==> config.mk <==
export PLATFORM = ihp-sg13g2
export DESIGN_NAME = uart_fifo_periph
export DESIGN_NICKNAME = d
export VERILOG_FILES = /design/src/rtl/uart_pkg.sv /design/src/rtl/uart_sync_fifo.sv /design/src/rtl/uart_fifo_periph.sv
export SDC_FILE = /design/constraint.sdc
export NUM_CORES = 1
export LEC_CHECK = 0
export ABC_CLOCK_PERIOD_IN_PS = 6300
export BUFFER_PORTS_ARGS = -buffer_cell sg13g2_buf_2
export CORE_MARGIN = 18
export CORE_UTILIZATION = 45
export CTS_CLUSTER_DIAMETER = 60
export DETAILED_ROUTE_END_ITERATION = 6
export HOLD_SLACK_MARGIN = 0.15
export REMOVE_ABC_BUFFERS = 1
export SLEW_MARGIN = 20
export SYNTH_ARGS = -nofsm -noshare
export SYNTH_HDL_FRONTEND = slang
export SYNTH_SLANG_ARGS = --single-unit
==> constraint.sdc <==
create_clock -name clk -period 6.3 [get_ports clk]
set_clock_uncertainty 0.2 [all_clocks]
set_input_delay 0.945 -clock clk [delete_from_list [all_inputs] [get_ports clk]]
set_output_delay 0.945 -clock clk [all_outputs]
set_load 0.01 [all_outputs]
==> src/rtl/uart_pkg.sv <==
// Shared definitions for the FIFO UART: register map, STATUS/CTRL bit positions,
// FSM state encodings and the reset baud-divisor calculation.
package uart_pkg;

  localparam logic [3:0] ADDR_STATUS = 4'h0;
  localparam logic [3:0] ADDR_RXDATA = 4'h1;
  localparam logic [3:0] ADDR_CTRL   = 4'h2;
  localparam logic [3:0] ADDR_TXDATA = 4'h3;
  localparam logic [3:0] ADDR_ERRCLR = 4'h4;
  localparam logic [3:0] ADDR_DIV_LO = 4'h5;
  localparam logic [3:0] ADDR_DIV_HI = 4'h6;

  localparam int ST_RX_NEMPTY   = 0;
  localparam int ST_TX_NFULL    = 1;
  localparam int ST_TX_IDLE     = 2;
  localparam int ST_RX_OVERRUN  = 3;
  localparam int ST_FRAME_ERR   = 4;
  localparam int ST_PARITY_ERR  = 5;
  localparam int ST_TX_OVERFLOW = 6;

  localparam int CTRL_RX_EN      = 0;
  localparam int CTRL_TX_EN      = 1;
  localparam int CTRL_IRQ_RX_EN  = 2;
  localparam int CTRL_IRQ_TXE_EN = 3;

  typedef enum logic [2:0] {TX_IDLE, TX_START, TX_DATA, TX_PARITY, TX_STOP} tx_state_e;
  typedef enum logic [2:0] {RX_IDLE, RX_START, RX_DATA, RX_PARITY, RX_STOP} rx_state_e;

  // Divisor for 16x oversampling, clamped into the 16-bit counter range.
  function automatic logic [15:0] div_reset(input longint clk_hz, input longint baud);
    longint q;
    q = clk_hz / (baud * 16) - 1;
    if (q < 0) return 16'h0000;
    if (q > 65535) return 16'hFFFF;
    return q[15:0];
  endfunction

endpackage

==> src/rtl/uart_sync_fifo.sv <==
// Synchronous FIFO with combinational head output; extra pointer MSB tells full from empty.
// A pop is ignored when empty; a push into a full FIFO is accepted only if a pop frees a slot
// in the same cycle, otherwise the caller sees full and decides what to flag.
module uart_sync_fifo #(
  parameter int Width = 8,
  parameter int Depth = 16
) (
  input  logic             clk,
  input  logic             rst,
  input  logic             push,
  input  logic [Width-1:0] wdata,
  input  logic             pop,
  output logic [Width-1:0] rdata,
  output logic             full,
  output logic             empty
);
  localparam int AW = $clog2(Depth);

  logic [AW:0]      wptr_q, rptr_q;
  logic [Width-1:0] mem_q [Depth];
  logic             do_push, do_pop;

  assign empty   = (wptr_q == rptr_q);
  assign full    = (wptr_q[AW] != rptr_q[AW]) && (wptr_q[AW-1:0] == rptr_q[AW-1:0]);
  assign do_pop  = pop & ~empty;
  assign do_push = push & (~full | do_pop);
  assign rdata   = mem_q[rptr_q[AW-1:0]];

  // Pointer update; both pointers may advance in the same cycle.
  always_ff @(posedge clk) begin
    if (rst) begin
      wptr_q <= '0;
      rptr_q <= '0;
    end else begin
      if (do_push) wptr_q <= wptr_q + (AW+1)'(1);
      if (do_pop)  rptr_q <= rptr_q + (AW+1)'(1);
    end
  end

  // Storage write; contents need no reset since empty masks them.
  always_ff @(posedge clk) begin
    if (do_push) mem_q[wptr_q[AW-1:0]] <= wdata;
  end

endmodule

==> src/rtl/uart_fifo_periph.sv <==
// Memory-mapped UART with RX/TX FIFOs, 16x oversampled baud tick, parity, sticky errors, level irq.
// A strobe on a RW register (CTRL, DIV) writes wdata and returns the value held before the write.
// data and irq are registered: a read result appears the cycle after addr_strobe.
module uart_fifo_periph
  import uart_pkg::*;
#(
  parameter int DataBitsSize = 8,
  parameter int ParityMode   = 0,
  parameter int StopBitsSize = 1,
  parameter int RxDepth      = 16,
  parameter int TxDepth      = 16,
  parameter int ClockFreqHz  = 10000000,
  parameter int BaudRate     = 9600
) (
  input  logic       clk,
  input  logic       rst,
  input  logic       rx_sig,
  output logic       tx_sig,
  input  logic [3:0] addr,
  input  logic [7:0] wdata,
  output logic [7:0] data,
  input  logic       addr_strobe,
  output logic       irq
);
  localparam int          DW       = DataBitsSize;
  localparam logic [15:0] DivReset = div_reset(ClockFreqHz, BaudRate);

  logic [3:0]    ctrl_q, ctrl_d, err_q, err_d, err_set, err_clr;
  logic [15:0]   div_q, div_d, cnt_q;
  logic [7:0]    data_q, data_d, rd_val, tx_rdata, rx_rdata;
  logic          irq_q, irq_d, tick16;
  logic          tx_push, tx_pop, tx_full, tx_empty, tx_idle;
  logic          rx_push, rx_pop, rx_full, rx_empty, set_frame, set_parity;
  tx_state_e     tx_state_q, tx_state_d;
  rx_state_e     rx_state_q, rx_state_d;
  logic [3:0]    tx_tick_q, tx_tick_d, rx_tick_q, rx_tick_d;
  logic [2:0]    tx_bit_q, tx_bit_d, rx_bit_q, rx_bit_d;
  logic [DW-1:0] tx_shift_q, tx_shift_d, rx_shift_q, rx_shift_d;
  logic          tx_par_q, tx_par_d, tx_q, tx_d;
  logic          rx_meta_q, rx_sync_q, rx_prev_q;

  assign tick16  = (cnt_q == 16'd0);
  assign tx_idle = tx_empty && (tx_state_q == TX_IDLE);
  assign tx_push = addr_strobe && (addr == ADDR_TXDATA);
  assign rx_pop  = addr_strobe && (addr == ADDR_RXDATA) && !rx_empty;
  assign tx_sig  = tx_q;
  assign data    = data_q;
  assign irq     = irq_q;

  uart_sync_fifo #(.Width(8), .Depth(TxDepth)) u_tx_fifo (
    .clk(clk), .rst(rst), .push(tx_push), .wdata(wdata), .pop(tx_pop),
    .rdata(tx_rdata), .full(tx_full), .empty(tx_empty)
  );

  uart_sync_fifo #(.Width(8), .Depth(RxDepth)) u_rx_fifo (
    .clk(clk), .rst(rst), .push(rx_push), .wdata(8'(rx_shift_q)), .pop(rx_pop),
    .rdata(rx_rdata), .full(rx_full), .empty(rx_empty)
  );

  // Register read mux, register writes, sticky error flags (set beats clear) and irq.
  always_comb begin
    rd_val = 8'h00;
    case (addr)
      ADDR_STATUS: rd_val = {1'b0, err_q, tx_idle, ~tx_full, ~rx_empty};
      ADDR_RXDATA: rd_val = rx_empty ? 8'h00 : rx_rdata;
      ADDR_CTRL:   rd_val = {4'h0, ctrl_q};
      ADDR_DIV_LO: rd_val = div_q[7:0];
      ADDR_DIV_HI: rd_val = div_q[15:8];
      default:     rd_val = 8'h00;
    endcase
    data_d = addr_strobe ? rd_val : data_q;
    ctrl_d = (addr_strobe && addr == ADDR_CTRL) ? wdata[3:0] : ctrl_q;
    div_d  = div_q;
    if (addr_strobe && addr == ADDR_DIV_LO) div_d[7:0]  = wdata;
    if (addr_strobe && addr == ADDR_DIV_HI) div_d[15:8] = wdata;
    err_set = {tx_push & tx_full & ~tx_pop, set_parity, set_frame, rx_push & rx_full & ~rx_pop};
    err_clr = (addr_strobe && addr == ADDR_ERRCLR) ? wdata[6:3] : 4'h0;
    err_d   = (err_q & ~err_clr) | err_set;
    irq_d   = (ctrl_q[CTRL_IRQ_RX_EN] & ~rx_empty) | (ctrl_q[CTRL_IRQ_TXE_EN] & tx_empty) | (|err_q);
  end

  // TX framing: start, data LSB first, optional parity, stop bits; each bit lasts 16 ticks.
  always_comb begin
    tx_state_d = tx_state_q;
    tx_tick_d  = tx_tick_q;
    tx_bit_d   = tx_bit_q;
    tx_shift_d = tx_shift_q;
    tx_par_d   = tx_par_q;
    tx_pop     = 1'b0;
    if (tx_state_q == TX_IDLE) begin
      if (tick16 && ctrl_q[CTRL_TX_EN] && !tx_empty) begin
        tx_pop     = 1'b1;
        tx_state_d = TX_START;
        tx_tick_d  = 4'd0;
        tx_shift_d = tx_rdata[DW-1:0];
        tx_par_d   = (ParityMode == 1) ? ~^tx_rdata[DW-1:0] : ^tx_rdata[DW-1:0];
      end
    end else if (tick16) begin
      tx_tick_d = tx_tick_q + 4'd1;
      if (tx_tick_q == 4'd15) begin
        case (tx_state_q)
          TX_START: begin
            tx_state_d = TX_DATA;
            tx_bit_d   = 3'd0;
          end
          TX_DATA: begin
            tx_shift_d = tx_shift_q >> 1;
            tx_bit_d   = tx_bit_q + 3'd1;
            if (tx_bit_q == 3'(DW-1)) begin
              tx_bit_d   = 3'd0;
              tx_state_d = (ParityMode != 0) ? TX_PARITY : TX_STOP;
            end
          end
          TX_PARITY: begin
            tx_state_d = TX_STOP;
            tx_bit_d   = 3'd0;
          end
          default: begin
            tx_bit_d = tx_bit_q + 3'd1;
            if (tx_bit_q == 3'(StopBitsSize-1)) tx_state_d = TX_IDLE;
          end
        endcase
      end
    end
    case (tx_state_d)
      TX_START:  tx_d = 1'b0;
      TX_DATA:   tx_d = tx_shift_d[0];
      TX_PARITY: tx_d = tx_par_d;
      default:   tx_d = 1'b1;
    endcase
  end

  // RX framing: falling edge starts a frame, each bit sampled mid-bit; byte pushed at mid stop bit.
  always_comb begin
    rx_state_d = rx_state_q;
    rx_tick_d  = rx_tick_q;
    rx_bit_d   = rx_bit_q;
    rx_shift_d = rx_shift_q;
    rx_push    = 1'b0;
    set_frame  = 1'b0;
    set_parity = 1'b0;
    if (rx_state_q == RX_IDLE) begin
      if (ctrl_q[CTRL_RX_EN] && rx_prev_q && !rx_sync_q) begin
        rx_state_d = RX_START;
        rx_tick_d  = 4'd0;
      end
    end else if (tick16) begin
      rx_tick_d = rx_tick_q + 4'd1;
      if (rx_state_q == RX_START) begin
        if (rx_tick_q == 4'd7) begin
          rx_tick_d  = 4'd0;
          rx_bit_d   = 3'd0;
          rx_state_d = rx_sync_q ? RX_IDLE : RX_DATA;
        end
      end else if (rx_tick_q == 4'd15) begin
        case (rx_state_q)
          RX_DATA: begin
            rx_shift_d = {rx_sync_q, rx_shift_q[DW-1:1]};
            rx_bit_d   = rx_bit_q + 3'd1;
            if (rx_bit_q == 3'(DW-1)) rx_state_d = (ParityMode != 0) ? RX_PARITY : RX_STOP;
          end
          RX_PARITY: begin
            set_parity = rx_sync_q != ((ParityMode == 1) ? ~^rx_shift_q : ^rx_shift_q);
            rx_state_d = RX_STOP;
          end
          default: begin
            set_frame  = ~rx_sync_q;
            rx_push    = 1'b1;
            rx_state_d = RX_IDLE;
          end
        endcase
      end
    end
  end

  // State registers, baud tick down-counter and rx_sig synchroniser.
  always_ff @(posedge clk) begin
    if (rst) begin
      ctrl_q     <= 4'h3;
      div_q      <= DivReset;
      cnt_q      <= DivReset;
      err_q      <= 4'h0;
      data_q     <= 8'h00;
      irq_q      <= 1'b0;
      tx_state_q <= TX_IDLE;
      tx_tick_q  <= 4'd0;
      tx_bit_q   <= 3'd0;
      tx_shift_q <= '0;
      tx_par_q   <= 1'b0;
      tx_q       <= 1'b1;
      rx_meta_q  <= 1'b1;
      rx_sync_q  <= 1'b1;
      rx_prev_q  <= 1'b1;
      rx_state_q <= RX_IDLE;
      rx_tick_q  <= 4'd0;
      rx_bit_q   <= 3'd0;
      rx_shift_q <= '0;
    end else begin
      ctrl_q     <= ctrl_d;
      div_q      <= div_d;
      cnt_q      <= tick16 ? div_q : cnt_q - 16'd1;
      err_q      <= err_d;
      data_q     <= data_d;
      irq_q      <= irq_d;
      tx_state_q <= tx_state_d;
      tx_tick_q  <= tx_tick_d;
      tx_bit_q   <= tx_bit_d;
      tx_shift_q <= tx_shift_d;
      tx_par_q   <= tx_par_d;
      tx_q       <= tx_d;
      rx_meta_q  <= rx_sig;
      rx_sync_q  <= rx_meta_q;
      rx_prev_q  <= rx_sync_q;
      rx_state_q <= rx_state_d;
      rx_tick_q  <= rx_tick_d;
      rx_bit_q   <= rx_bit_d;
      rx_shift_q <= rx_shift_d;
    end
  end

endmodule

==> results.py, run 1 <==
metrics = {
    "setup_path": {
        "r2r_end": "u_tx_fifo.mem_q[5][5]",
        "critPathKind": "register to register",
        "required_ps": 6320,
        "endpoint_kind": "register",
        "startpoint": "cnt_q[0]",
        "r2r_cells": 8,
        "startpoint_type": "register",
        "slowest_delay_ps": 640,
        "worstReg2RegStart": "cnt_q[0]",
        "cp.arrival_ps": 2900,
        "r2r_slack_ps": 3420,
        "timing.critical_path.to": "u_tx_fifo.mem_q[5][5]",
        "slowest_stage": "nand4_1",
        "crit_chain": "or4_1 -> nor4_2 -> nand2_2 -> o21ai_1 -> and2_1 -> buf_1 -> nand4_1 -> mux2_1",
        "worstPathMaxFanout": 8,
    },
    "timing": {
        "setup_violations": 0,
        "drv_fanout": 0,
        "worst_pin_slew_ps": 882.4,
        "fmax_ghz": 0.3477,
        "min_period_over_period_pct": 45.65,
        "rsz0062_at_grt": "false",
        "hold_viol": 0,
        "setup_slack_ps": 3424,
        "maxSlewHeadroom_pct": 64.81,
        "fin_crit_ps": 2876,
        "whs_ps": 148.0,
        "drv_slew": 0,
        "setup-tns-final_ps": 0,
    },
    "placement": {
        "pre_cts_ws_ps": 3201,
        "dpl.hpwl_um": 41670,
        "port_buffers": 25,
        "gp_congestion": 0.4556,
        "postPlaceCellArea_um2": 34880,
    },
    "floorplanning": {
        "start_util_pct": 45.43,
        "die-area_um2": 93850,
        "die_w_um": 306.4,
        "core-area_um2": 72400,
        "ios": 26,
        "die_height_um": 306.4,
        "row_count": 71,
        "tapCellCount": 0,
    },
    "drt": {
        "ant_nets": 0,
        "vias": 12670,
        "wl_metal2_um": 33750,
        "totalWireLength_um": 61530,
        "drc": 0,
        "drtPass1Iterations": 5,
        "wl_metal4_um": 1578,
        "dr_wl_metal3_um": 26150,
        "drt_iter0_drc": 637,
        "vias_per_cell": 5.840,
        "routedWlPerCell_um": 28.35,
    },
    "clocking": {
        "root_buffer": "buf_8",
        "clk_pin_slew_ps": 30,
        "clock_path_buffers": 3,
        "clock-sinks": 374,
        "numCtsBuffers": 59,
        "cts_tree": "done",
        "postCtsSetupBuffers": 0,
        "clock_latency_ps": 350,
        "htreeDepth": 3,
    },
    "power_and_ir_drop": {
        "finalPower_mw": 5.659,
        "vdd_drop_max_v": 0.002641,
        "power_leakage_nw": 2197,
        "p_per_area_nw_per_um2": 133.0,
    },
    "finish": {
        "drive_gt1_share_pct": 5.207,
        "most-common-layout-cells": "dfrbpq_1, tiehi, dlygate4sd3_1",
        "final_area_um2": 42540,
        "diodes": 0,
        "areaGrowthSynthToFinish_pct": 29.33,
        "final_nets": 2170,
    },
    "yosys": {
        "synth_seq_cells": 374,
        "ys_seq_area_share_pct": 55.71,
        "avgSynthCellArea_um2": 22.06,
        "synthCells": 1491,
        "synth_ff_type": "dfrbpq_1",
        "synth_area_um2": 32890,
        "synth.distinct_cells": 34,
        "yosysWarningCount": 1,
    },
    "worst_hold_path": {
        "hp-class": "register to register",
    },
    "global_route": {
        "grt_first_pass_wirelength_um": 95640,
        "first_global_vias": 13320,
        "grt_usage_pct": 8.591,
        "antenna_found_initial": 0,
        "grt_start_max_net_pins": 9,
        "overflow": 0,
    },
    "outcome": {
        "status": "completed",
    },
    "flow_run": {
        "drv_cap": 0,
    },
}
[cell type report]
type	count	area [µm²]
repair buffers	412	5703
tie cells	374	2714
flip-flops and latches	374	18320
multi-input cells	907	12800
clock inverters	11	81.65
inverters	26	141.5
fillers	3517	29860
clock buffers	66	2776
[sequential cells by signal, summed over array words and instances, names as in the netlist, 3 cells and up, named ones only]
| signal | cells |
|---|---|
| cnt_q | 16 |
| ctrl_q | 4 |
| data | 8 |
| div_q | 16 |
| err_q | 4 |
| rx_bit_q | 3 |
| rx_shift_q | 8 |
| rx_state_q | 3 |
| rx_tick_q | 4 |
| tx_bit_q | 3 |
| tx_shift_q | 8 |
| tx_state_q | 3 |
| tx_tick_q | 4 |
| u_rx_fifo.mem_q | 128 |
| u_rx_fifo.rptr_q | 5 |
| u_rx_fifo.wptr_q | 5 |
| u_tx_fifo.mem_q | 128 |
| u_tx_fifo.rptr_q | 5 |
| u_tx_fifo.wptr_q | 5 |
[stage by stage]
step | util, % | std cells
after floorplan | - | 1681
after global placement | 48.18 | 1799
after detailed placement | 48.18 | 1799
after CTS | 58.76 | 2170
after global routing | 58.76 | 2170
final | 58.76 | 2170
[worst max-delay path: cells and delay by family, from the launching register on]
| family | cells | cell delay, ps |
|---|---|---|
| buffers and inverters | 1 | 170 |
| multiplexers | 1 | 260 |
| flip-flops | 1 | 210 |
| AND/OR/NAND/NOR | 5 | 1680 |
| AO/OA/AOI/OAI | 1 | 230 |
[worst min-delay path by stage]
| stage | startpoint | end | slack [ps] | depth (start not counted) |
|---|---|---|---|---|
| 4_1_cts | tx_shift_q[2] | tx_shift_q[2] | 150 | 2 |
| 3_5_place_dp | rx_meta_q | rx_sync_q | 70 | 1 |
| 3_3_place_gp | rx_meta_q | rx_sync_q | 70 | 1 |
| 2_1_floorplan | u_tx_fifo.mem_q[11][6] | u_tx_fifo.mem_q[11][6] | 60 | 2 |
| 6_report | div_q[12] | div_q[12] | 150 | 2 |
| 5_1_grt | tx_shift_q[2] | tx_shift_q[2] | 160 | 2 |
[metal layers]
layer / GRT usage, % / vias to the layer above / share of wire (%)
Metal1: - / 6585 / -
Metal2: 21.73 / 5847 / 55
Metal3: 13.27 / 238 / 43
Metal4: 0.2361 / 2 / 2.6
Metal5: 0 / - / 0.081
[cell families (layout without fill, tap and decap cells)]
family                 Yosys count  after routing  share of synthesized area (%)
buffers and inverters          209            515                          5.357
multiplexers                   316            316                          21.80
AND/OR/NAND/NOR                355            355                          9.428
other                            1            374                        0.02207
flip-flops                     374            374                          55.71
AO/OA/AOI/OAI                  189            189                          5.612
XOR/XNOR                        47             47                          2.074
[what timing repair did]
item	4_1_cts	5_1_grt
gates resized for setup	0	0
hold buffers	294	0
endpoints found under the hold margin	293	0
[synth_stat cells (all sizes together) (25+ instances only)]
library cell	instances	share of area (%)
dfrbpq	374	56
mux2	244	13
buf	183	4.9
nand2	125	2.8
a21oi	72	2.0
mux4	72	8.3
o21ai	67	1.8
nor2	65	1.4
a22oi	36	1.2
nor3	29	0.93
xnor2	29	1.3
inv	26	0.43
nand3	25	0.69
[where the power goes]
part / total [mW] / internal, mW / switching [mW]
Combinational: 0.237 / 0.101 / 0.135
Sequential: 3.29 / 3.27 / 0.0201
Clock: 2.14 / 1.41 / 0.727
Total: 5.66 / 4.77 / 0.882
Note: power is estimated with default switching activity, not from simulation.
==> inputs of run 2 (changes only) <==
- ABC_AREA: default -> 1
- ABC_CLOCK_PERIOD_IN_PS: 6300 -> 2770
- clock period: 6.3 -> 2.77 ns (I/O delays scaled with it)
==> run 2 against run 1 <==
The run now ends with setup timing unresolved. Die area grew 6.5%. First-iteration DRC count grew 81%. Design area grew 10%. Highest routed layer unchanged.
==> results.py, run 2 <==
metrics = {
    "flow_run": {
        "drv_cap": 0,
    },
    "timing": {
        "drv_fanout": 0,
        "maxSlewHeadroom_pct": 81.63,
        "whs_ps": 144.3,
        "worst_pin_slew_ps": 460.7,
        "setup_violations": 2,
        "fmax_ghz": 0.3570,
        "setup_slack_ps": -31.21,
        "hold_viol": 0,
        "min_period_over_period_pct": 101.1,
        "fin_crit_ps": 2801,
        "drv_slew": 0,
        "rsz0062_at_grt": "true",
    },
    "yosys": {
        "synth_area_leaders": "dfrbpq_1, nand2_1, o21ai_1",
        "synth_seq_cells": 374,
        "avgSynthCellArea_um2": 14.90,
        "synth.most_common_cell": "nand2_1",
        "synth.distinct_cells": 32,
        "synth_top_area_share_pct": 51.87,
        "synthCells": 2371,
        "synth_ff_type": "dfrbpq_1",
        "yosysWarningCount": 1,
        "synth_commonest_cells": "nand2_1, dfrbpq_1, o21ai_1",
        "ys_seq_area_share_pct": 51.87,
        "synth_top_cell_by_area": "dfrbpq_1",
        "synth_area_um2": 35320,
    },
    "placement": {
        "port_buffers": 25,
        "gp_congestion": 0.4985,
        "dpl.hpwl_um": 55180,
    },
    "drt": {
        "vias": 18590,
        "ant_nets": 0,
        "vias_per_cell": 5.759,
        "routedWlPerCell_um": 24.25,
        "totalWireLength_um": 78260,
        "drc": 0,
        "drt_iter0_drc": 1155,
        "drtPass1Iterations": 5,
    },
    "finish": {
        "final_nets": 3220,
        "final_util_pct": 60.57,
        "areaGrowthSynthToFinish_pct": 32.41,
        "layout_commonest_cell": "nand2_1",
        "most-common-layout-cells": "nand2_1, tiehi, dfrbpq_1",
        "drive_gt1_share_pct": 6.660,
        "diodes": 0,
    },
    "setup_path": {
        "critPathKind": "register to register",
        "slowest_stage": "dfrbpq_2",
        "endpoint_kind": "register",
        "required_ps": 2720,
        "worstPathMaxFanout": 4,
        "r2r_cells": 29,
        "slowest_delay_ps": 200,
        "startpoint_type": "register",
        "crit_top_cell": "buf_1",
        "cp.arrival_ps": 2750,
    },
    "floorplanning": {
        "tapCellCount": 0,
        "row_count": 73,
        "die_w_um": 316.2,
        "start_util_pct": 45.75,
        "ios": 26,
        "die-area_um2": 99970,
        "core-area_um2": 77220,
        "die_height_um": 316.2,
    },
    "global_route": {
        "grt_start_max_net_pins": 9,
        "antenna_found_initial": 0,
        "grt_util_metal4_pct": 0.5627,
        "overflow": 0,
        "grt_usage_pct": 10.07,
        "grt_use_metal2_pct": 25.38,
        "grt_first_pass_wirelength_um": 120400,
        "top_usage_layer": "Metal2",
        "grt.metal3_usage_pct": 15.37,
        "first_global_vias": 18130,
    },
    "clocking": {
        "cts_tree": "done",
        "clock_path_buffers": 3,
        "htreeDepth": 3,
        "clock_latency_ps": 290,
        "clock-sinks": 374,
        "root_buffer": "buf_16",
        "clk_pin_slew_ps": 30,
        "numCtsBuffers": 61,
    },
    "power_and_ir_drop": {
        "power_leakage_nw": 2212,
        "vdd_drop_max_v": 0.005552,
        "p_per_area_nw_per_um2": 283.8,
    },
    "worst_hold_path": {
        "hp-class": "register to register",
        "whs_path_depth": 2,
    },
    "outcome": {
        "status": "finished with violations",
        "failed_checks": "setup timing",
    },
}
==> run 2: cell types whose count changed in the layout (fill, tap and decap cells not counted), moves of 90 or more <==
cell / delta
a21oi_1: +126
buf_1: +135
inv_1: +236
mux2_1: -244
nand2_1: +328
nand3_1: +154
nand4_1: +90
o21ai_1: +268
==> run 2: what timing repair did <==
action                                  CTS  global route
resized for setup                         0            29
hold buffers                            313             0
endpoints found under the hold margin   310             0
setup buffers                             0            59
endpoints found under the setup margin    0           247
==> run 2: worst paths after layout <==
check | start | end | slack (ps)
min | u_rx_fifo.rptr_q[3] | u_rx_fifo.rptr_q[3] | 140
max | cnt_q[1] | cnt_q[10] | -30
min reg2reg | u_rx_fifo.rptr_q[3] | u_rx_fifo.rptr_q[3] | 140
max reg2reg | cnt_q[1] | cnt_q[10] | -30
==> run 2: cell type report <==
| cell class | instances | area (µm²) |
|---|---|---|
| repair buffers | 625 | 7688 |
| tie cells | 374 | 2714 |
| flip-flops and latches | 374 | 18330 |
| fillers | 4048 | 30450 |
| clock inverters | 17 | 107.1 |
| inverters | 254 | 1424 |
| clock buffers | 70 | 3088 |
| multi-input cells | 1514 | 13420 |
==> run 2: worst max-delay path, delay by kind of cell (launching register included) <==
family / cells / cell delay (ps)
buffers and inverters: 23 / 1650
AND/OR/NAND/NOR: 5 / 480
flip-flops: 1 / 200
AO/OA/AOI/OAI: 1 / 130
==> run 2: per-stage QoR <==
stage               area [µm²]  total power, mW  setup TNS, ps  cells  setup WS [ps]
global placement         37820            7.823              0   2769          221.8
finish                   46770            13.27         -48.37   3228         -31.21
floorplan                35870            7.664          -1472   2516         -327.9
detailed placement       37820            7.843              0   2769          113.8
CTS                      46120            13.22              0   3169          112.9
global route             46770            13.57          -1300   3228         -213.1
==> run 2: where the power goes <==
part           internal, mW  switching, mW  total, mW
clock                  3.59           1.75       5.34
sequential             7.27         0.0431       7.32
combinational         0.242          0.375      0.618
total                  11.1           2.17       13.3
==> run 2: routing by layer <==
| layer | wire length [µm] | vias up |
|---|---|---|
| Metal2 | 40640 | 8494 |
| Metal3 | 33010 | 649 |
| Metal5 | 45 | - |
| Metal4 | 4559 | 6 |
| Metal1 | - | 9442 |
==> run 2: cells by family (layout without fill, tap and decap cells) <==
| family | count (synthesis) | after routing | synth area share, % |
|---|---|---|---|
| simple gates | 925 | 925 | 22.04 |
| compound gates | 556 | 556 | 14.57 |
| buf+inv | 482 | 966 | 10.15 |
| flops | 374 | 374 | 51.87 |
| xor+xnor | 33 | 33 | 1.356 |
| other cells | 1 | 374 | 0.02055 |
==> inputs of run 3 (changes only) <==
- ABC_CLOCK_PERIOD_IN_PS: 2770 -> 3020
- SYNTH_HIERARCHICAL: default -> 1
- clock period: 2.77 -> 3.02 ns (I/O delays scaled with it)
==> run 3 against run 2 <==
Design area grew 0.96%. Synthesized cell count grew 0.46%. Cell count grew 0.65%. Maximum frequency grew 1.0%. Via count shrank 2.5%. Critical endpoint is now u_tx_fifo/mem_q[2][0]. The flow now finishes without violations.
==> results.py, run 3 <==
metrics = {
    "yosys": {
        "synth.most_common_cell": "nand2_1",
        "synthCells": 2382,
        "avgSynthCellArea_um2": 15.17,
        "ys_seq_area_share_pct": 50.71,
        "synth_seq_cells": 374,
        "synth_area_um2": 36130,
        "synth.distinct_cells": 33,
        "synth_top_cell_by_area": "dfrbpq_1",
        "synth_ff_type": "dfrbpq_1",
        "yosysWarningCount": 5,
        "synth_area_leaders": "dfrbpq_1, nand2_1, nand3_1",
        "synth_commonest_cells": "nand2_1, dfrbpq_1, nand3_1",
        "synth_top_area_share_pct": 50.71,
    },
    "setup_path": {
        "critPathKind": "register to register",
        "r2r_slack_ps": 250,
        "endpoint_kind": "register",
        "r2r_cells": 19,
        "startpoint_type": "register",
        "worstPathMaxFanout": 8,
        "required_ps": 2990,
        "cp.arrival_ps": 2740,
    },
    "finish": {
        "areaGrowthSynthToFinish_pct": 30.69,
        "diodes": 0,
        "layout_commonest_cell": "nand2_1",
        "final_nets": 3244,
        "regArea_um2": 18320,
        "final_util_pct": 59.71,
        "fill_cells": 4114,
        "multi_input_area_um2": 14400,
        "drive_gt1_share_pct": 9.942,
        "most-common-layout-cells": "nand2_1, dfrbpq_1, tiehi",
        "layout.cells.non_filler": 3249,
    },
    "drt": {
        "drtPass1Iterations": 5,
        "vias_per_cell": 5.579,
        "ant_nets": 0,
        "totalWireLength_um": 77970,
        "vias": 18130,
        "drt_iter0_drc": 984,
        "routedWlPerCell_um": 24.00,
        "drc": 0,
    },
    "power_and_ir_drop": {
        "p_per_area_nw_per_um2": 262.1,
        "power_leakage_nw": 2322,
        "vdd_drop_max_v": 0.01198,
        "finalPower_mw": 12.38,
    },
    "clocking": {
        "clock_latency_ps": 290,
        "numCtsBuffers": 62,
        "clk_pin_slew_ps": 20,
        "cts_tree": "done",
        "root_buffer": "buf_16",
        "clock_path_buffers": 3,
        "htreeDepth": 3,
        "clock-sinks": 374,
    },
    "placement": {
        "gp_congestion": 0.4633,
        "dp.cells": 2822,
        "port_buffers": 25,
        "dpl.hpwl_um": 54450,
    },
    "global_route": {
        "grt_start_max_net_pins": 9,
        "first_global_vias": 18250,
        "grt_usage_pct": 9.894,
        "antenna_found_initial": 0,
        "overflow": 0,
        "grt_first_pass_wirelength_um": 122000,
    },
    "worst_hold_path": {
        "whs_path_depth": 2,
        "hp-class": "register to register",
    },
    "floorplanning": {
        "row_count": 74,
        "die-area_um2": 102000,
        "core-area_um2": 79080,
        "start_util_pct": 45.69,
        "die_w_um": 319.4,
        "ios": 26,
        "die_height_um": 319.4,
        "tapCellCount": 0,
    },
    "timing": {
        "setup-tns-final_ps": 0,
        "drv_slew": 0,
        "drv_fanout": 0,
        "maxSlewHeadroom_pct": 82.59,
        "fin_crit_ps": 2773,
        "fmax_ghz": 0.3606,
        "whs_ps": 138.4,
        "worst_pin_slew_ps": 436.5,
        "setup_violations": 0,
        "hold_viol": 0,
        "min_period_over_period_pct": 91.82,
    },
    "flow_run": {
        "drv_cap": 0,
    },
    "outcome": {
        "status": "completed",
    },
}
==> run 3: changes by cell type in the layout (fill, tap and decap cells not counted), moves of 51 or more <==
cell and change:
nand2_2 +129, nand2_1 +119, nand3_1 +51, o21ai_1 -114, nand4_1 -83, inv_1 -63
==> run 3: per-layer routing <==
| layer | up-vias | global-route usage (%) | routed length (µm) |
|---|---|---|---|
| Metal1 | 9367 | - | - |
| Metal3 | 483 | 15.75 | 34450 |
| Metal5 | - | 0 | 15 |
| Metal4 | 4 | 0.1379 | 2662 |
| Metal2 | 8271 | 24.60 | 40850 |
==> run 3: timing repair <==
item / in CTS / in global routing
gates resized for setup: 0 / 7
hold endpoints to repair: 310 / 0
setup buffers: 0 / 29
hold buffers: 313 / 0
endpoints found under the setup margin: 0 / 260
==> run 3: metrics by stage <==
| step | instance area [µm²] | setup WS (ps) |
|---|---|---|
| floorplan | 36530 | -124.2 |
| global placement | 38410 | 195.0 |
| detailed placement | 38410 | 88.54 |
| CTS | 46770 | 13.49 |
| global route | 47220 | -33.67 |
| finish | 47220 | 247.1 |
==> run 3: layout make-up <==
class	instances	area share (%)
clock buffers	71	6.682
clock inverters	14	0.1998
inverters	199	2.344
multi-input cells	1632	30.49
flip-flops and latches	374	38.80
tie cells	374	5.748
repair buffers	585	15.74
==> run 3: logic make-up after synthesis <==
group | Yosys count | share of synthesized area (%)
XOR/XNOR | 35 | 1.406
buffers and inverters | 373 | 9.406
AND/OR/NAND/NOR | 1168 | 27.24
other | 3 | 0.06026
AO/OA/AOI/OAI | 429 | 11.18
flip-flops | 374 | 50.71
==> run 3: final timing paths <==
path,startpoint,to
max,cnt_q[0],u_tx_fifo/mem_q[2][0]
max reg2reg,cnt_q[0],u_tx_fifo/mem_q[2][0]
min reg2reg,u_tx_fifo/rptr_q[2],u_tx_fifo/rptr_q[2]
min,u_tx_fifo/rptr_q[2],u_tx_fifo/rptr_q[2]
==> run 3: where the power goes <==
part / total, mW / internal, mW / switching [mW]
registers: 6.86 / 6.82 / 0.0346
clock network: 4.99 / 3.36 / 1.62
logic: 0.532 / 0.215 / 0.317
==> run 3: worst max-delay path, cell delays in order (launching register included) <==
cell and delay, ps:
dfrbpq_1 210, nor2_2 100, nand4_1 100, buf_2 120, nor3_2 120, nand4_1 170
nor3_2 120, buf_1 140, nand4_1 190, nor2_2 130, nand3_1 170, inv_4 50
inv_1 40, nand3_1 120, buf_8 120, buf_1 110, nand4_1 110, buf_1 200
nand2_1 90, nand2_1 60
